$ cat config.mk
export PLATFORM = asap7
export DESIGN_NAME = mult_div_unit
export DESIGN_NICKNAME = d
export VERILOG_FILES = /design/src/rtl/muldiv_pkg.sv /design/src/rtl/mult_div_unit_div_step.sv /design/src/rtl/mult_div_unit.sv
export SDC_FILE = /design/constraint.sdc
export NUM_CORES = 1
export LEC_CHECK = 0
export CAP_MARGIN = 0
export CORE_MARGIN = 1
export CORE_UTILIZATION = 50
export CORNER = WC
export CTS_CLUSTER_SIZE = 40
export DETAILED_ROUTE_END_ITERATION = 7
export DONT_BUFFER_PORTS = 1
export GPL_TIMING_DRIVEN = 0
export PLACE_DENSITY = 0.68
export SLEW_MARGIN = 15
export SYNTH_ARGS = -nofsm -noshare
export SYNTH_HDL_FRONTEND = slang
export SYNTH_SLANG_ARGS = --single-unit
export TNS_END_PERCENT = 50
$ cat constraint.sdc
# times in ps, capacitances in fF
create_clock -name clk -period 1140 [get_ports clk]
set_input_delay 171 -clock clk [delete_from_list [all_inputs] [get_ports clk]]
set_output_delay 171 -clock clk [all_outputs]
set_load 1 [all_outputs]
$ cat src/rtl/muldiv_pkg.sv
// Shared types and constants for the sequential multiply/divide unit.
// Imported by the top level and by the division step.
package muldiv_pkg;

    typedef enum logic [1:0] {
        IDLE = 2'd0,
        RUN  = 2'd1,
        DONE = 2'd2
    } state_e;

    localparam logic OP_MULT = 1'b0;
    localparam logic OP_DIV  = 1'b1;

    localparam int DEF_WIDTH = 32;
    localparam int CNT_W     = $clog2(DEF_WIDTH);

endpackage

$ cat src/rtl/mult_div_unit_div_step.sv
// One restoring-division iteration on unsigned magnitudes.
// Shifts the next dividend bit into the remainder and tries a subtract.
module div_step
    import muldiv_pkg::*;
#(
    parameter int WIDTH = DEF_WIDTH
) (
    input  logic [WIDTH-1:0] rem,
    input  logic [WIDTH-1:0] quot,
    input  logic [WIDTH-1:0] divisor,
    output logic [WIDTH-1:0] rem_next,
    output logic [WIDTH-1:0] quot_next
);

    logic [WIDTH:0] trial;
    logic [WIDTH:0] diff;

    // Keep the difference when it does not borrow, otherwise restore.
    always_comb begin
        trial = {rem, quot[WIDTH-1]};
        diff  = trial - {1'b0, divisor};
        if (!diff[WIDTH]) begin
            rem_next  = diff[WIDTH-1:0];
            quot_next = {quot[WIDTH-2:0], 1'b1};
        end else begin
            rem_next  = trial[WIDTH-1:0];
            quot_next = {quot[WIDTH-2:0], 1'b0};
        end
    end

endmodule

$ cat src/rtl/mult_div_unit.sv
// Sequential signed MULT (radix-2 Booth) / DIV (restoring) unit.
// One FSM, one counter and shared working registers serve both ops.
module mult_div_unit
    import muldiv_pkg::*;
#(
    parameter int WIDTH = DEF_WIDTH
) (
    input  logic             clk,
    input  logic             reset,
    input  logic             start,
    input  logic             op,
    input  logic [WIDTH-1:0] a,
    input  logic [WIDTH-1:0] b,
    output logic             busy,
    output logic             done,
    output logic             div_zero,
    output logic [WIDTH-1:0] hi,
    output logic [WIDTH-1:0] lo
);

    localparam int CW = $clog2(WIDTH);
    localparam logic [CW-1:0] CNT_LAST = CW'(WIDTH - 1);
    localparam logic [CW-1:0] CNT_ONE  = CW'(1);

    state_e           state_q, state_d;
    logic [CW-1:0]    cnt_q, cnt_d;
    logic             fin_q, fin_d;
    logic             op_q, op_d;
    logic [WIDTH:0]   acc_q, acc_d;
    logic [WIDTH-1:0] wq_q, wq_d;
    logic [WIDTH-1:0] mc_q, mc_d;
    logic             qm1_q, qm1_d;
    logic             qneg_q, qneg_d;
    logic             rneg_q, rneg_d;
    logic             dz_q, dz_d;
    logic [WIDTH-1:0] hi_q, hi_d;
    logic [WIDTH-1:0] lo_q, lo_d;

    logic [WIDTH-1:0] abs_a, abs_b;
    logic [WIDTH:0]   mc_ext, sum;
    logic [WIDTH-1:0] rem_nx, quot_nx;

    div_step #(.WIDTH(WIDTH)) u_div_step (
        .rem       (acc_q[WIDTH-1:0]),
        .quot      (wq_q),
        .divisor   (mc_q),
        .rem_next  (rem_nx),
        .quot_next (quot_nx)
    );

    // Operand magnitudes and the Booth add/subtract for this iteration.
    always_comb begin
        abs_a  = a[WIDTH-1] ? -a : a;
        abs_b  = b[WIDTH-1] ? -b : b;
        mc_ext = {mc_q[WIDTH-1], mc_q};
        unique case ({wq_q[0], qm1_q})
            2'b01:   sum = acc_q + mc_ext;
            2'b10:   sum = acc_q - mc_ext;
            default: sum = acc_q;
        endcase
    end

    // Control FSM plus datapath next-state; hi/lo written only on DONE entry.
    always_comb begin
        state_d = state_q;
        cnt_d   = cnt_q;
        fin_d   = fin_q;
        op_d    = op_q;
        acc_d   = acc_q;
        wq_d    = wq_q;
        mc_d    = mc_q;
        qm1_d   = qm1_q;
        qneg_d  = qneg_q;
        rneg_d  = rneg_q;
        dz_d    = dz_q;
        hi_d    = hi_q;
        lo_d    = lo_q;
        case (state_q)
            IDLE: begin
                if (start) begin
                    op_d  = op;
                    cnt_d = '0;
                    fin_d = 1'b0;
                    acc_d = '0;
                    qm1_d = 1'b0;
                    dz_d  = 1'b0;
                    if (op == OP_DIV && b == '0) begin
                        state_d = DONE;
                        dz_d    = 1'b1;
                    end else begin
                        state_d = RUN;
                        if (op == OP_DIV) begin
                            wq_d   = abs_a;
                            mc_d   = abs_b;
                            qneg_d = a[WIDTH-1] ^ b[WIDTH-1];
                            rneg_d = a[WIDTH-1];
                        end else begin
                            wq_d = b;
                            mc_d = a;
                        end
                    end
                end
            end
            RUN: begin
                if (!fin_q) begin
                    if (op_q == OP_DIV) begin
                        acc_d = {1'b0, rem_nx};
                        wq_d  = quot_nx;
                    end else begin
                        acc_d = {sum[WIDTH], sum[WIDTH:1]};
                        wq_d  = {sum[0], wq_q[WIDTH-1:1]};
                        qm1_d = wq_q[0];
                    end
                    if (cnt_q == CNT_LAST) begin
                        fin_d = 1'b1;
                    end else begin
                        cnt_d = cnt_q + CNT_ONE;
                    end
                end else begin
                    state_d = DONE;
                    if (op_q == OP_DIV) begin
                        lo_d = qneg_q ? -wq_q : wq_q;
                        hi_d = rneg_q ? -acc_q[WIDTH-1:0]
                                      : acc_q[WIDTH-1:0];
                    end else begin
                        hi_d = acc_q[WIDTH-1:0];
                        lo_d = wq_q;
                    end
                end
            end
            DONE: begin
                state_d = IDLE;
            end
            default: begin
                state_d = IDLE;
            end
        endcase
    end

    // State and working registers; async reset aborts any operation.
    always_ff @(posedge clk or negedge reset) begin
        if (!reset) begin
            state_q <= IDLE;
            cnt_q   <= '0;
            fin_q   <= 1'b0;
            op_q    <= OP_MULT;
            acc_q   <= '0;
            wq_q    <= '0;
            mc_q    <= '0;
            qm1_q   <= 1'b0;
            qneg_q  <= 1'b0;
            rneg_q  <= 1'b0;
            dz_q    <= 1'b0;
            hi_q    <= '0;
            lo_q    <= '0;
        end else begin
            state_q <= state_d;
            cnt_q   <= cnt_d;
            fin_q   <= fin_d;
            op_q    <= op_d;
            acc_q   <= acc_d;
            wq_q    <= wq_d;
            mc_q    <= mc_d;
            qm1_q   <= qm1_d;
            qneg_q  <= qneg_d;
            rneg_q  <= rneg_d;
            dz_q    <= dz_d;
            hi_q    <= hi_d;
            lo_q    <= lo_d;
        end
    end

    assign busy     = (state_q != IDLE);
    assign done     = (state_q == DONE);
    assign div_zero = done & dz_q;
    assign hi       = hi_q;
    assign lo       = lo_q;

endmodule

After elaboration in Yosys (flattened, before gate mapping)
Cells that the tools add are included.
{"block": "classes", "addsub": 8, "muxes": 36, "reduce_logical": 15, "n_eq_ne": 11, "n_bitwise": 3}
{"cell": "$mux W32", "count": 13}
{"cell": "$pmux W33 S2", "count": 2}
{"cell": "$neg A32 Y32", "count": 4}
{"cell": "$mux W33", "count": 3}
{"cell": "$pmux W32 S2", "count": 1}
{"cell": "$add A33 B33 Y33", "count": 1}
{"cell": "$sub A33 B32 Y33", "count": 1}
{"cell": "$sub A33 B33 Y33", "count": 1}
{"cell": "$logic_not A32 Y1", "count": 1}
{"cell": "$reduce_and A4 Y1", "count": 4}
{"cell": "$mux W5", "count": 3}
{"cell": "$ne A2 B2 Y1 const B", "count": 6}
{"cell": "$pmux W5 S2", "count": 1}
{"cell": "$reduce_and A2 Y1", "count": 4}
{"cell": "$mux W1", "count": 7}
{"cell": "$mux W2", "count": 3}
{"cell": "$reduce_and A3 Y1", "count": 2}
{"cell": "$add A5 B1 Y5 const B", "count": 1}
{"cell": "$eq A5 B5 Y1 const B", "count": 1}
{"cell": "$eq A2 B1 Y1 const B", "count": 2}
{"cell": "$eq A2 B2 Y1 const B", "count": 2}
{"cell": "$pmux W1 S2", "count": 2}
{"cell": "$pmux W2 S2", "count": 1}
{"cell": "$reduce_bool A2 Y1", "count": 2}
{"cell": "other kinds (5)", "count": 5}
{"block": "word_totals", "regBits": 174, "output_inout_bits": 67, "inputBits": 68, "elab_cells": 86}

Logic depth before layout (Yosys ltp)
{"block": "depth", "ltp_word": 6, "mapped_depth": 16, "ltp_nobuf": 15}

By module
From an unflattened synthesis, not the netlist that was laid out.
{"block": "hier_totals", "cells_unflattened": 2444, "area_unflattened_um2": 294.735}
{"mod": "mult_div_unit", "n_inst": 1, "area_each_um2": 242.786, "seq_area_each_um2": 65.960, "cells_each": 1960}
{"mod": "div_step", "n_inst": 1, "area_each_um2": 51.949, "seq_area_each_um2": 0.000, "cells_each": 484}

Worst setup path before layout
No wires, ideal clock.
{"block": "synth_timing", "kind": "input to register", "from": "input port b[0]", "to": "register wq_q[29]", "path_stages": 14, "path_slack_ps": 96.2, "path_buffers": 1, "t_required_ps": 1101.5, "setup_time_ps": 38.5, "t_arrival_ps": 1005.3, "cell_sequence": "OR5x1 OR3x1 OR4x1 OR3x1 OR3x1 OR5x1 OR3x1 OR5x1 NAND2x2 AND2x4 INVx2 BUFx3 OA211x2 AOI21x1"}
{"block": "synth_via", "elab_chain_len": 4}
{"element": "start, declared", "line": "mult_div_unit.sv:13", "rtl": "input logic [WIDTH-1:0] b,"}
{"element": "$logic_not A32 Y1", "line": "mult_div_unit.sv:87", "rtl": "if (op == OP_DIV && b == '0) begin"}
{"element": "$logic_and A1 B1 Y1", "line": "mult_div_unit.sv:87"}
{"element": "$ne A2 B2 Y1 (no source line)"}
{"element": "$reduce_and A4 Y1 (no source line)"}
{"element": "end signal, assigned", "line": "mult_div_unit.sv:162", "rtl": "wq_q <= wq_d;"}
{"element": "end, declared", "line": "mult_div_unit.sv:30", "rtl": "logic [WIDTH-1:0] wq_q, wq_d;"}
No other way between the ends.
A chain may end at the register's enable or synchronous reset.

Final worst setup path
Same ends and word-level chain as after synthesis.

==> impl_metrics.toml <==
[run_status]
outcome = "finished, final reports clean"

[worst_setup_path]
path_max_fanout = 10
cp_top_family = "simple AND/OR/NAND/NOR gates"
cp_slowest_cell = "OR5x1"
end_kind = "flip-flop"
path_cells = "OR5x1 > OR3x1 > OR4x1 > OR3x1 > OR3x1 > OR5x1 > OR3x1 > OR5x1 > NAND2x2 > AND2x4 > INVx2 > BUFx3 > OA211x2 > AOI21x1"
start_kind = "input port"
worst-endpoint-required_ps = 1222
arrival_ps = 1124
slowest_delay_ps = 107
crit_type = "in -> reg"
cpMostUsedCell = "OR3x1"
path_buf_inv = 2

[clock_tree]
cts.path.max_buffers = 2
cts.sinks = 174
cts.repair.resized = 0
cts_buffers = 17
path_clk_slew_ps = 23
h-tree-depth = 4
worstSkewPairLatency_ps = 130
cts_tree = "done"
root_buffer = "BUFx8"
ctsHoldBuffers = 0
post-cts-setup-buffer-count = 0

[global_route]
grt_pass1_vias = 19639
track_usage_pct = 14.8
gr-total-overflow = 0
grt_max_degree = 175
grt_pass1_wl_mm = 11.7

[min_path]
hp-class = "in -> async"

[job]
cap_violations = 0

[layout]
drive_above_1_share_pct = 41.3
final_cells = 2629
n_antenna_cell = 0
finalNetCount = 2513
area_growth_pct = 7.98

[synth]
synth-seq-area-share_pct = 23.7
yosysMostFrequentCell = "XNOR2x2"
yosysTopAreaCell = "DFFASRHQNx1"
async_flop_share_pct = 100
synth_top_cell_area_share_pct = 23.7
yosys-top-cells-area = "DFFASRHQNx1, XNOR2x2, AO21x1"
synth_cell_type_count = 45
ys_ff_latch = 174
ys_warn_count = 1
synth.avg_cell_area_um2 = 0.124
synthCells = 2249
synthFlopType = "DFFASRHQNx1"
synth_common_cells = "XNOR2x2, INVx1, AO21x1, DFFASRHQNx1, NAND2x1"
syn-cell-area_um2 = 278

[die]
die_width_um = 25.6
num_rows = 87
core_area_um2 = 553
die_h_um = 25.6
die_area_um2 = 654
start_util_pct = 50.3
ios = 135

[timing]
worst_slew_pin_slew_ps = 192
setup_viol = 0
finalCritPeriodShare_pct = 91.4
fmax_mhz = 960
fin_hold_ws_ps = 13.8
slew_violations = 0
grt_setup_unrepaired = "false"
slew_headroom_pct = 39.9
hold_viol = 0
min_period_ps = 1042
clock_skew_ps = 22.8
setup_tns_ps = 0

[power_and_ir_drop]
powerDensity_nw_per_um2 = 6150
p_leak_uw = 3.09
vdd.ir_drop.worst_mv = 1.65

[drt]
ant_nets = 0
route.detailed.drc = 0
vias_per_cell = 8.80
drtIter0Drc = 629
wl_per_cell_um = 3.11
vias = 23129
wl_mm = 8.18
first_pass_iters = 4

[placement]
numPortBuffers = 0
dpl.hpwl_mm = 6.38
globalplace.congestion = 0.631
dp_cells = 2596
power breakdown:
| group | total [uW] | switching (uW) | internal (uW) | leakage [uW] |
|---|---|---|---|---|
| Sequential | 282 | 50.9 | 230 | 0.412 |
| Clock | 167 | 75.7 | 91.3 | 0.155 |
| Combinational | 1400 | 683 | 712 | 2.52 |
| Total | 1850 | 810 | 1030 | 3.09 |
metal layers:
layer / wire (um) / global-route usage, % / vias to the layer above
M7: 3 / 0 / -
M6: 2 / 0 / 2
M5: 332 / 4.19 / 4
M4: 1110 / 4.52 / 216
M3: 3800 / 28.6 / 1931
M2: 2940 / 35.1 / 12917
M1: - / - / 8059
worst reg2reg max path, stage delays in order (launching register included):
cell and delay (ps):
DFFASRHQNx1 127, INVx1 69, NAND2x1 45, FAx1 57
MAJx2 68, OA221x2 58, OA31x2 51, OA211x2 63
OR3x1 63, AND3x1 39, OR3x1 72, AND2x2 63
BUFx2 67, NAND2x1 32, AO21x1 32, AO32x1 35
BUFx2 28
per-stage QoR:
step	setup WS, ps	total power [uW]	area (um2)	util (%)
after floorplan	96.2	1480	285	-
after global placement	5.06	1650	291	52.5
after detailed placement	-3.54	1660	291	52.5
after CTS	120	1830	300	54.2
after global routing	91.9	1900	300	54.3
final	98.0	1850	300	54.3
registers in the layout, summed over array words and instances, names as in the netlist:
signal	cells
dz_q	1
state_q	2
acc_q	33
mc_q	32
op_q	1
rneg_q	1
qm1_q	1
wq_q	32
fin_q	1
hi	32
lo	32
cnt_q	5
qneg_q	1
final timing paths:
check / from / endpoint / slack, ps / depth (start not counted)
setup / recovery: b[0] / wq_q[29] / 98 / 14
hold reg to reg: rneg_q / rneg_q / 87 / 1
min in group clk: start / state_q[1] / 72 / 2
hold / removal: reset / hi[21] / 14 / 0
setup reg to reg: mc_q[0] / acc_q[1] / 146 / 16
max in group asynchronous: reset / lo[11] / 953 / 1
kinds of logic (layout without fill, tap and decap cells):
group	count (synthesis)	in the layout	synth area share (%)
AND/OR/NAND/NOR	751	751	24.8
AO/OA/AOI/OAI	634	634	25.5
buffers and inverters	363	396	7.51
XOR/XNOR	275	275	15.9
flip-flops	174	174	23.7
adder cells (fa/ha/maj)	51	51	2.49
other	1	174	0.0157
placed cells by master (no fill, tap or decap), drive strengths merged, types with 6 or more instances in the layout:
| cell | instances |
|---|---|
| XNOR2 | 241 |
| INV | 198 |
| AO21 | 190 |
| BUF | 189 |
| DFFASRHQN | 174 |
| TIEHI | 174 |
| NAND2 | 171 |
| OA21 | 156 |
| AND3 | 134 |
| AND2 | 128 |
| OA211 | 108 |
| OR3 | 106 |
| OR2 | 55 |
| MAJ | 48 |
| AND4 | 42 |
| NOR2 | 40 |
| OAI21 | 34 |
| XOR2 | 34 |
| OR4 | 34 |
| AOI21 | 34 |
| AO221 | 26 |
| AO32 | 18 |
| AO222 | 14 |
| NAND3 | 13 |
| OR5 | 11 |
| AO22 | 10 |
| AOI211 | 10 |
| AND5 | 9 |
| CKINVDC | 9 |
| NOR3 | 8 |
| AO31 | 7 |
| OA31 | 7 |
| AOI22 | 6 |
area by class of cell:
| type | instances | area [um2] |
|---|---|---|
| well taps | 174 | 5.07 |
| clock buffers | 18 | 5.51 |
| fillers | 3025 | 253 |
| repair buffers | 1 | 0.437 |
| clock inverters | 14 | 3.59 |
| multi-input cells | 1711 | 191 |
| inverters | 193 | 8.46 |
| plain buffers | 170 | 12.4 |
| flip-flops and latches | 174 | 66.0 |
| tie cells | 174 | 7.61 |
(Power assumes the default switching activity.)
